--- config.mk ---
export PLATFORM = ihp-sg13g2
export DESIGN_NAME = seq_controller
export DESIGN_NICKNAME = d
export VERILOG_FILES = /design/src/rtl/seq_controller.sv
export SDC_FILE = /design/constraint.sdc
export NUM_CORES = 1
export LEC_CHECK = 0
export ABC_AREA = 0
export BUFFER_PORTS_ARGS = -buffer_cell sg13g2_buf_4
export CORE_MARGIN = 17
export CORE_UTILIZATION = 45
export CTS_CLUSTER_SIZE = 4
export DETAILED_ROUTE_END_ITERATION = 12
export PLACE_DENSITY = 0.73
export SLEW_MARGIN = 10
export SYNTH_ARGS = -nofsm -noshare
export SYNTH_HDL_FRONTEND = slang
export SYNTH_SLANG_ARGS = --single-unit
--- constraint.sdc ---
create_clock -name clk_i -period 2.6 [get_ports clk_i]
set_input_delay 0.39 -clock clk_i [delete_from_list [all_inputs] [get_ports clk_i]]
set_output_delay 0.39 -clock clk_i [all_outputs]
set_load 0.02 [all_outputs]
--- src/rtl/seq_controller.sv ---
// Instruction sequencer: fetches ROM words through rom_reader, executes bus
// write/read, delay, single-level loop and stop. All outputs are registered.
`timescale 1ns/1ps
module seq_controller #(
    parameter int unsigned JMP_WIDTH = 8
) (
    input  logic                 clk_i,
    input  logic                 nrst_i,
    input  logic                 start_i,
    input  logic                 abort_i,
    input  logic [31:0]          start_addr_i,
    output logic                 busy_o,
    output logic                 done_o,
    output logic                 error_o,
    output logic [15:0]          rdata_o,
    output logic                 load_start_o,
    output logic                 read_next_o,
    output logic                 jmp_en_o,
    output logic                 jmp_dir_up_o,
    output logic [JMP_WIDTH-1:0] jmp_value_o,
    output logic [31:0]          start_addr_o,
    input  logic [31:0]          rom_data_i,
    input  logic                 rom_data_rdy_i,
    output logic                 bus_req_o,
    output logic                 bus_we_o,
    output logic [11:0]          bus_addr_o,
    output logic [15:0]          bus_wdata_o,
    input  logic [15:0]          bus_rdata_i,
    input  logic                 bus_ack_i
);

    typedef enum logic [2:0] {IDLE, FETCH, EXEC, BUS, DELAY, DONE} state_t;
    typedef enum logic [3:0] {
        OP_NOP, OP_WRITE, OP_READ, OP_DELAY, OP_LOOP, OP_STOP
    } opcode_t;

    state_t               state, state_nxt;
    opcode_t              opcode;
    logic [31:0]          instr, instr_nxt;
    logic [23:0]          delay_cnt, delay_cnt_nxt;
    logic [7:0]           loop_cnt, loop_cnt_nxt;
    logic [7:0]           loop_rem;
    logic                 loop_active, loop_active_nxt;
    logic                 error, error_nxt;
    logic [15:0]          rdata, rdata_nxt;
    logic                 load_start, load_start_nxt;
    logic                 read_next, read_next_nxt;
    logic                 jmp_en, jmp_en_nxt;
    logic                 jmp_dir_up, jmp_dir_up_nxt;
    logic [JMP_WIDTH-1:0] jmp_value, jmp_value_nxt;
    logic [31:0]          start_addr, start_addr_nxt;
    logic                 bus_req, bus_req_nxt;
    logic                 bus_we, bus_we_nxt;
    logic [11:0]          bus_addr, bus_addr_nxt;
    logic [15:0]          bus_wdata, bus_wdata_nxt;
    logic                 busy, busy_nxt;
    logic                 done, done_nxt;
    logic                 step, jump;

    assign opcode   = opcode_t'(instr[31:28]);
    assign loop_rem = loop_active ? loop_cnt : instr[27:20];

    always_ff @(posedge clk_i or negedge nrst_i) begin
        if (!nrst_i) begin
            state       <= IDLE;
            instr       <= '0;
            delay_cnt   <= '0;
            loop_cnt    <= '0;
            loop_active <= 1'b0;
            error       <= 1'b0;
            rdata       <= '0;
            load_start  <= 1'b0;
            read_next   <= 1'b0;
            jmp_en      <= 1'b0;
            jmp_dir_up  <= 1'b0;
            jmp_value   <= '0;
            start_addr  <= '0;
            bus_req     <= 1'b0;
            bus_we      <= 1'b0;
            bus_addr    <= '0;
            bus_wdata   <= '0;
            busy        <= 1'b0;
            done        <= 1'b0;
        end else begin
            state       <= state_nxt;
            instr       <= instr_nxt;
            delay_cnt   <= delay_cnt_nxt;
            loop_cnt    <= loop_cnt_nxt;
            loop_active <= loop_active_nxt;
            error       <= error_nxt;
            rdata       <= rdata_nxt;
            load_start  <= load_start_nxt;
            read_next   <= read_next_nxt;
            jmp_en      <= jmp_en_nxt;
            jmp_dir_up  <= jmp_dir_up_nxt;
            jmp_value   <= jmp_value_nxt;
            start_addr  <= start_addr_nxt;
            bus_req     <= bus_req_nxt;
            bus_we      <= bus_we_nxt;
            bus_addr    <= bus_addr_nxt;
            bus_wdata   <= bus_wdata_nxt;
            busy        <= busy_nxt;
            done        <= done_nxt;
        end
    end

    always_comb begin
        state_nxt       = state;
        instr_nxt       = instr;
        delay_cnt_nxt   = delay_cnt;
        loop_cnt_nxt    = loop_cnt;
        loop_active_nxt = loop_active;
        error_nxt       = error;
        rdata_nxt       = rdata;
        load_start_nxt  = 1'b0;
        read_next_nxt   = 1'b0;
        jmp_en_nxt      = 1'b0;
        jmp_dir_up_nxt  = 1'b0;
        jmp_value_nxt   = '0;
        start_addr_nxt  = start_addr;
        bus_req_nxt     = bus_req;
        bus_we_nxt      = bus_we;
        bus_addr_nxt    = bus_addr;
        bus_wdata_nxt   = bus_wdata;
        step            = 1'b0;
        jump            = 1'b0;

        case (state)
            IDLE, DONE: begin
                if (start_i) begin
                    start_addr_nxt = start_addr_i;
                    load_start_nxt = 1'b1;
                    error_nxt      = 1'b0;
                    state_nxt      = FETCH;
                end
            end
            FETCH: begin
                if (rom_data_rdy_i) begin
                    instr_nxt = rom_data_i;
                    state_nxt = EXEC;
                end
            end
            EXEC: begin
                case (opcode)
                    OP_NOP: step = 1'b1;
                    OP_WRITE, OP_READ: begin
                        bus_req_nxt   = 1'b1;
                        bus_we_nxt    = (opcode == OP_WRITE);
                        bus_addr_nxt  = instr[27:16];
                        bus_wdata_nxt = instr[15:0];
                        state_nxt     = BUS;
                    end
                    OP_DELAY: begin
                        if (instr[23:0] == '0) begin
                            step = 1'b1;
                        end else begin
                            delay_cnt_nxt = instr[23:0];
                            state_nxt     = DELAY;
                        end
                    end
                    OP_LOOP: begin
                        if (loop_rem != '0) begin
                            jump            = 1'b1;
                            loop_cnt_nxt    = loop_rem - 8'd1;
                            loop_active_nxt = 1'b1;
                        end else begin
                            loop_active_nxt = 1'b0;
                            step            = 1'b1;
                        end
                    end
                    OP_STOP: state_nxt = DONE;
                    default: begin
                        error_nxt = 1'b1;
                        state_nxt = DONE;
                    end
                endcase
            end
            BUS: begin
                if (bus_ack_i) begin
                    bus_req_nxt = 1'b0;
                    if (!bus_we) rdata_nxt = bus_rdata_i;
                    step = 1'b1;
                end
            end
            DELAY: begin
                if (delay_cnt == 24'd1) step = 1'b1;
                else delay_cnt_nxt = delay_cnt - 24'd1;
            end
            default: state_nxt = IDLE;
        endcase

        if (step || jump) begin
            read_next_nxt = 1'b1;
            jmp_en_nxt    = jump;
            state_nxt     = FETCH;
            if (jump) begin
                jmp_dir_up_nxt = instr[12];
                jmp_value_nxt  = instr[JMP_WIDTH-1:0];
            end
        end

        // abort overrides every decision above, but keeps error/rdata/start_addr
        if (abort_i) begin
            state_nxt       = IDLE;
            bus_req_nxt     = 1'b0;
            loop_active_nxt = 1'b0;
            load_start_nxt  = 1'b0;
            read_next_nxt   = 1'b0;
            jmp_en_nxt      = 1'b0;
            jmp_dir_up_nxt  = 1'b0;
            jmp_value_nxt   = '0;
            error_nxt       = error;
            rdata_nxt       = rdata;
            start_addr_nxt  = start_addr;
        end

        busy_nxt = (state_nxt != IDLE) && (state_nxt != DONE);
        done_nxt = (state_nxt == DONE);
    end

    assign busy_o       = busy;
    assign done_o       = done;
    assign error_o      = error;
    assign rdata_o      = rdata;
    assign load_start_o = load_start;
    assign read_next_o  = read_next;
    assign jmp_en_o     = jmp_en;
    assign jmp_dir_up_o = jmp_dir_up;
    assign jmp_value_o  = jmp_value;
    assign start_addr_o = start_addr;
    assign bus_req_o    = bus_req;
    assign bus_we_o     = bus_we;
    assign bus_addr_o   = bus_addr;
    assign bus_wdata_o  = bus_wdata;

endmodule

==> impl_metrics.yaml, run 1 <==
outcome:
  status: "complete, but fails checks"
  violations: "fanout limit"
clock_network:
  clk-insertion-delay-late_ns: 0.38
  postCtsSetupRepairBufs: 0
  cts_made_buffers: 49
  h-tree-depth: 5
  cts_sinks: 161
  postCtsResizedCells: 0
  cts_buffer_depth: 3
  cts_tree: "done"
  cts_hold_repair.buffers: 0
  clk_pin_slew_ns: 0.03
  cts-root-buf: "buf_8"
global_routing:
  grt_use_metal4: 0.000944
  grt_pass1_wl_mm: 44.7
  grt_use_metal3: 0.159
  grt-busiest-layer: "Metal2"
  grt.total_usage: 0.0932
  grt_pass1_vias: 5975
  grt_use_metal2: 0.219
  antenna_found_initial: 0
  overflow: 0
  grt_max_degree: 17
placement:
  gp_congestion: 0.510
  portBuffers: 178
  dp_hpwl_mm: 22.8
floorplanning:
  core_region_area_um2: 28400
  num_io_pins: 179
  nWellTaps: 0
  dieArea_um2: 42300
  start_util: 0.466
  die_x_um: 206
  rows: 44
  fp.dieH_um: 206
critical_path:
  crit_buf_inv: 1
  cp_slowest_cell: "nor3_1"
  critPathLaunchType: "register"
  critical_path.max_stage_delay_ns: 0.54
  required_ns: 2.86
  crit_path_end_kind: "register"
  cp_top_family: "simple AND/OR/NAND/NOR gates"
  cp_max_fo: 8
  cp.depth: 5
  crit_type: "reg2reg"
  r2r_cells: 5
  crit_chain: "nor2b_1 -> nand3_1 -> nor3_1 -> buf_2 -> mux2_1"
  arrival_ns: 2.07
worst_hold_path:
  hold_path_depth: 2
  hp-class: "in2reg"
synth:
  synth_area_leader_cell: "dfrbpq_1"
  yosys.area_share.simple: 0.126
  synth_fp_nets: 712
  synthMuxAreaShare: 0.148
  synth_compound_area_frac: 0.0838
  ys_seq_area_frac: 0.595
  synthTopCellsByCount: "161 x dfrbpq_1, 108 x mux2_1, 44 x o21ai_1"
  yosysUniqueCellTypes: 36
  yosysMostFrequentCell: "dfrbpq_1"
  synth-seq-cells: 161
  netlist_instances: 626
  synth_top_area_frac: 0.595
  synth.area.top_cells: "dfrbpq_1 60%, mux2_1 15%, o21ai_1 3.0%, a21oi_1 2.5%, nor2_1 2.1%"
  synthXorXnorAreaFrac: 0.00767
  synth_comb_area_leader: "multiplexers"
  synth_area_per_cell_um2: 21.2
  synthFlopType: "dfrbpq_1"
  syn_area_um2: 13300
  yosysWarnings: 1
power:
  irDropWorstVdd_mv: 6.35
  p_per_area_nw_per_um2: 499
  leakagePower_nw: 851
route:
  via_per_inst: 6.57
  routed_wl_mm: 29.5
  drc_errors: 0
  wl_per_cell_um: 33.5
  postRouteAntennaNets: 0
  via_count: 5789
  drt-initial-drc-count: 276
  first_pass_iters: 4
flow_run:
  maxCapViolations: 0
sta:
  rsz0062_at_grt: "false"
  fin_crit_ns: 1.81
  tightest_slew_ns: 0.653
  max_freq_mhz: 551
  finalSetupViolations: 0
  drv_fanout: 1
  final-hold-violation-count: 0
  finalCritPeriodShare: 0.697
  holdWs_ns: 0.176
  slew_viol_final: 0
  setup_tns_ns: 0
  max_slew_margin: 0.739
  final.setup_skew_ns: 0.0204
finish:
  fill_cells: 1323
  areaGrowthSynthToFinish_pct: 31.6
  nNetsFinal: 968
  diodes: 0
  drive_gt1_frac: 0.279
[path summary, 6_finish.rpt]
| path | slack (ns) | from | endpoint |
|---|---|---|---|
| max reg2reg | 0.79 | state[1] | rdata_o[14] |
| min reg2reg | 0.29 | delay_cnt[22] | delay_cnt[22] |
| min in group asynchronous | 0.39 | nrst_i | bus_wdata_o[11] |
| max in group asynchronous | 1.67 | nrst_i | rdata_o[15] |
| max | 0.79 | state[1] | rdata_o[14] |
| min | 0.18 | abort_i | bus_req_o |
[power breakdown]
part | internal (mW) | switching, mW | total, mW
Sequential | 4.22 | 0.405 | 4.62
Combinational | 0.760 | 0.676 | 1.44
Clock | 1.82 | 0.820 | 2.65
Total | 6.80 | 1.90 | 8.70
[metrics by stage]
| step | total power [mW] | setup WS (ns) | instance area, µm² | utilization | cells |
|---|---|---|---|---|---|
| after floorplan | 5.33 | 1.28 | 13300 | - | 626 |
| after global placement | 6.00 | 0.832 | 15900 | 0.560 | 831 |
| after detailed placement | 6.06 | 0.778 | 15900 | 0.560 | 831 |
| after CTS | 8.73 | 0.771 | 17400 | 0.613 | 881 |
| after global routing | 9.03 | 0.715 | 17400 | 0.613 | 881 |
| final | 8.70 | 0.787 | 17400 | 0.613 | 881 |
[registers in the layout, summed over array words and instances, names as in the netlist, 3 cells and up]
signal        cells
bus_addr_o       12
start_addr_o     32
rdata_o          16
delay_cnt        24
state             3
instr            32
jmp_value_o       8
bus_wdata_o      16
loop_cnt          8
[kinds of logic (layout without fill, tap and decap cells)]
| group | after synthesis | count (layout) |
|---|---|---|
| AND/OR/NAND/NOR | 179 | 179 |
| buffers and inverters | 61 | 316 |
| multiplexers | 108 | 108 |
| flip-flops | 161 | 161 |
| AO/OA/AOI/OAI | 110 | 110 |
| XOR/XNOR | 7 | 7 |
[layer usage]
metal,vias to the layer above,part of all wire,wire length [µm]
Metal1,2866,-,-
Metal2,2746,0.48,14200
Metal3,177,0.49,14500
Metal4,0,0.028,832
Metal5,-,0,0
[placed cells by master (no fill, tap or decap), drive strengths merged, types with 6 or more instances in the layout]
master  count
nand2b     15
or2         6
a221oi     10
buf       296
a22oi       9
nand2      18
inv        20
mux2      108
nor3       25
dfrbpq    161
nor2b       8
nand3      16
nor2       41
nor4       12
a21o       10
and2       16
a21oi      37
nand4       9
o21ai      44
[worst register-to-register path: stages, from the launching register on]
cell and delay (ns):
dfrbpq_1 0.25, nor2b_1 0.20, nand3_1 0.24, nor3_1 0.54
buf_2 0.28, mux2_1 0.19
[final cells by class]
type	instances	area (µm²)	share of cell area
inverters	19	103	0.00593
clock buffers	49	1500	0.0863
multi-input cells	404	4840	0.277
flip-flops and latches	161	7890	0.452
clock inverters	1	5.44	0.000312
repair buffers	247	3100	0.178
Power figures use the tool's default switching activity.
==> run 2, diff against run 1 <==
==> constraint.sdc (replaced) <==
create_clock -name clk_i -period 1.9 [get_ports clk_i]
set_input_delay 0.285 -clock clk_i [delete_from_list [all_inputs] [get_ports clk_i]]
set_output_delay 0.285 -clock clk_i [all_outputs]
set_load 0.02 [all_outputs]
==> impl_metrics.yaml, run 2 (synthesis results as in run 1) <==
sta:
  setup_tns_ns: 0
  tightest_slew_ns: 0.494
  max_freq_mhz: 573
  slew_viol_final: 0
  max_slew_margin: 0.803
  holdWs_ns: 0.0694
  finalSetupViolations: 0
  final.setup_skew_ns: 0.0122
  fin_crit_ns: 1.75
  rsz0062_at_grt: "false"
  drv_fanout: 1
  final-hold-violation-count: 0
  finalCritPeriodShare: 0.919
finish:
  areaGrowthSynthToFinish_pct: 32.3
  multi_input_area_um2: 4840
  diodes: 0
  nNetsFinal: 979
  final_common_cell: "buf_4"
  fill_cells: 1341
  drive_gt1_frac: 0.278
  fin_area_um2: 17500
  regArea_um2: 7890
  final_cell_mix: "179 x buf_4, 161 x dfrbpq_1, 108 x mux2_1"
route:
  via_count: 5702
  wl_per_cell_um: 32.3
  drc_errors: 0
  routed_wl_mm: 28.8
  via_per_inst: 6.39
  first_pass_iters: 4
  postRouteAntennaNets: 0
  drt-initial-drc-count: 288
placement:
  post_dp_cell_area_um2: 16000
  dp_hpwl_mm: 22.6
  gp_congestion: 0.524
  portBuffers: 178
critical_path:
  critPathLaunchType: "register"
  crit_path_end_kind: "register"
  cp_max_fo: 8
  arrival_ns: 1.96
  r2r_start: "instr[20]"
  crit_type: "reg2reg"
  r2r_slack_ns: 0.15
  r2r-end: "delay_cnt[15]"
  r2r_cells: 7
  worstSetupStartpoint: "instr[20]"
  required_ns: 2.12
power:
  irDropWorstVdd_mv: 9.95
  p_total_mw: 11.9
  p_per_area_nw_per_um2: 676
  leakagePower_nw: 841
worst_hold_path:
  hp-start: "abort_i"
  hp-class: "in2reg"
  hold_path_depth: 2
  hold_end: "bus_req_o"
clock_network:
  postCtsResizedCells: 0
  cts_hold_repair.buffers: 0
  postCtsSetupRepairBufs: 0
  h-tree-depth: 5
  cts-root-buf: "buf_8"
  cts_made_buffers: 49
  clk-insertion-delay-late_ns: 0.37
  clk_pin_slew_ns: 0.03
  cts_sinks: 161
  cts_buffer_depth: 3
  cts_tree: "done"
global_routing:
  grt.total_usage: 0.0910
  antenna_found_initial: 0
  grt_max_degree: 17
  grt_pass1_wl_mm: 44.2
  grt_pass1_vias: 6176
  overflow: 0
floorplanning:
  fp.dieH_um: 206
  nWellTaps: 0
  core_region_area_um2: 28400
  die_x_um: 206
  start_util: 0.466
  num_io_pins: 179
  dieArea_um2: 42300
  rows: 44
flow_run:
  maxCapViolations: 0
outcome:
  violations: "fanout limit"
  status: "complete, but fails checks"
run 2: changes by cell type in the layout (fill, tap and decap cells not counted), sizes merged:
cell,previous run,this run
buf,296,307
run 2: cell type report:
type | count | area share
clock inverter | 1 | 0.000310
timing repair buffer | 258 | 0.183
sequential | 161 | 0.450
inverter | 19 | 0.00590
multi-input combinational | 404 | 0.276
clock buffer | 49 | 0.0858
run 2: through the flow:
| step | setup WS [ns] | util | instances |
|---|---|---|---|
| floorplan | 0.584 | - | 626 |
| global placement | 0.283 | 0.564 | 842 |
| detailed placement | 0.186 | 0.564 | 842 |
| CTS | 0.155 | 0.617 | 892 |
| global route | 0.0243 | 0.617 | 892 |
| finish | 0.154 | 0.617 | 892 |
run 2: critical path, stage by stage (launching register included):
cell,delay (ns)
dfrbpq_1,0.25
nor4_2,0.35
and3_1,0.22
a21oi_2,0.10
or2_1,0.17
buf_1,0.15
buf_1,0.18
a221oi_1,0.18
run 2: report_power, final:
group | switching (mW) | internal, mW
logic | 0.914 | 1.05
registers | 0.527 | 5.77
clock network | 1.11 | 2.50
run 2: routing by layer:
metal | share of wire | wire [µm] | track usage | up-vias
Metal1 | - | - | - | 2891
Metal2 | 0.47 | 13600 | 0.206 | 2668
Metal3 | 0.49 | 14200 | 0.158 | 143
Metal4 | 0.035 | 994 | 0.00514 | 0
Metal5 | 0 | 0 | 0 | -
run 2: worst max-delay path by stage:
stage	end	cells after the start
5_1_grt	jmp_value_o[3]	7
6_report	delay_cnt[15]	7
3_3_place_gp	jmp_dir_up_o	7
2_1_floorplan	delay_cnt[17]	8
4_1_cts	delay_cnt[15]	7
3_5_place_dp	delay_cnt[15]	7
==> run 3, diff against run 2 <==
--- a/config.mk
+++ b/config.mk
@@ -12,7 +12,9 @@
 export CTS_CLUSTER_SIZE = 4
 export DETAILED_ROUTE_END_ITERATION = 12
 export PLACE_DENSITY = 0.73
+export SKIP_CTS_REPAIR_TIMING = 1
 export SLEW_MARGIN = 10
 export SYNTH_ARGS = -nofsm -noshare
 export SYNTH_HDL_FRONTEND = slang
 export SYNTH_SLANG_ARGS = --single-unit
+export TNS_END_PERCENT = 5
==> constraint.sdc (replaced) <==
create_clock -name clk_i -period 1.9 [get_ports clk_i]
set_input_delay 0.19 -clock clk_i [delete_from_list [all_inputs] [get_ports clk_i]]
set_output_delay 0.19 -clock clk_i [all_outputs]
set_load 0.02 [all_outputs]
==> impl_metrics.yaml, run 3 (synthesis results as in run 1) <==
outcome:
  status: "complete, but fails checks"
  violations: "fanout limit"
route:
  via_per_inst: 6.40
  postRouteAntennaNets: 0
  drc_errors: 0
  via_count: 6041
  wl_per_cell_um: 33.2
  drt-initial-drc-count: 349
  first_pass_iters: 4
  routed_wl_mm: 31.3
floorplanning:
  nWellTaps: 0
  start_util: 0.466
  core_region_area_um2: 28400
  die_x_um: 206
  num_io_pins: 179
  fp.dieH_um: 206
  dieArea_um2: 42300
  rows: 44
critical_path:
  arrival_ns: 2.02
  critPathLaunchType: "register"
  crit_path_end_kind: "register"
  required_ns: 2.15
  cp_max_fo: 8
  r2r_cells: 7
  crit_type: "reg2reg"
power:
  p_total_mw: 12.0
  leakagePower_nw: 810
  irDropWorstVdd_mv: 21.7
  p_per_area_nw_per_um2: 652
clock_network:
  cts_made_buffers: 49
  cts_sinks: 161
  clk_pin_slew_ns: 0.03
  h-tree-depth: 5
  cts_buffer_depth: 3
  cts-root-buf: "buf_8"
  cts_tree: "done"
  clk-insertion-delay-late_ns: 0.37
sta:
  final-hold-violation-count: 0
  drv_fanout: 1
  max_slew_margin: 0.789
  finalWorstSetupSlack_ns: 0.124
  finalCritPeriodShare: 0.935
  slew_viol_final: 0
  final.setup_skew_ns: 0.0137
  finalSetupViolations: 0
  holdWs_ns: 0.0211
  fin_crit_ns: 1.78
  max_freq_mhz: 563
  setup_tns_ns: 0
  tightest_slew_ns: 0.529
  rsz0062_at_grt: "false"
placement:
  gp_congestion: 0.520
  portBuffers: 178
  post_dp_cell_area_um2: 16000
  place_ws_ns: 0.204
  dp_hpwl_mm: 22.6
  place_inst: 841
finish:
  fin_cells: 944
  multi_input_area_um2: 4840
  diodes: 0
  final_cell_mix: "180 x buf_4, 161 x dfrbpq_1, 108 x mux2_1"
  fill_cells: 1245
  nNetsFinal: 1031
  fin_area_um2: 18400
  drive_gt1_frac: 0.262
  final_common_cell: "buf_4"
  utilization: 0.647
  areaGrowthSynthToFinish_pct: 38.8
  regArea_um2: 7890
global_routing:
  overflow: 0
  grt_max_degree: 17
  antenna_found_initial: 0
  grt.total_usage: 0.0909
  grt_pass1_wl_mm: 43.9
  grt_pass1_vias: 6032
worst_hold_path:
  hold_path_depth: 2
  hp-class: "in2reg"
flow_run:
  maxCapViolations: 0
run 3: worst paths after layout:
path                             startpoint               end  slack, ns
setup / recovery                   state[1]     delay_cnt[13]       0.12
hold / removal             start_addr_i[10]  start_addr_o[10]       0.02
setup reg to reg                   state[1]     delay_cnt[13]       0.12
hold reg to reg               delay_cnt[22]     delay_cnt[22]       0.29
max in group asynchronous            nrst_i        rdata_o[7]       1.19
min in group asynchronous            nrst_i     delay_cnt[23]       0.05
run 3: layout make-up:
cell class	count	share of cell area
clock buffer	49	0.0817
clock inverter	1	0.000296
inverter	19	0.00562
multi-input combinational	404	0.263
sequential	161	0.429
timing repair buffer	310	0.221
run 3: power breakdown:
group	switching [mW]	internal, mW
logic	0.949	1.10
clock network	1.15	2.50
registers	0.534	5.77
total	2.63	9.37
run 3: routing by layer:
metal | track usage | vias up | wire length (µm)
Metal3 | 0.157 | 195 | 14700
Metal5 | 0 | - | 9
Metal1 | - | 3003 | -
Metal4 | 0.00336 | 2 | 1150
Metal2 | 0.209 | 2841 | 15500
run 3: critical path: stages, from the launching register on:
cell and delay [ns]:
dfrbpq_1 0.24, nor2b_1 0.22, nand4_1 0.22, a21oi_2 0.16, or2_1 0.15, nor2b_1 0.28
buf_1 0.23, a21o_1 0.14
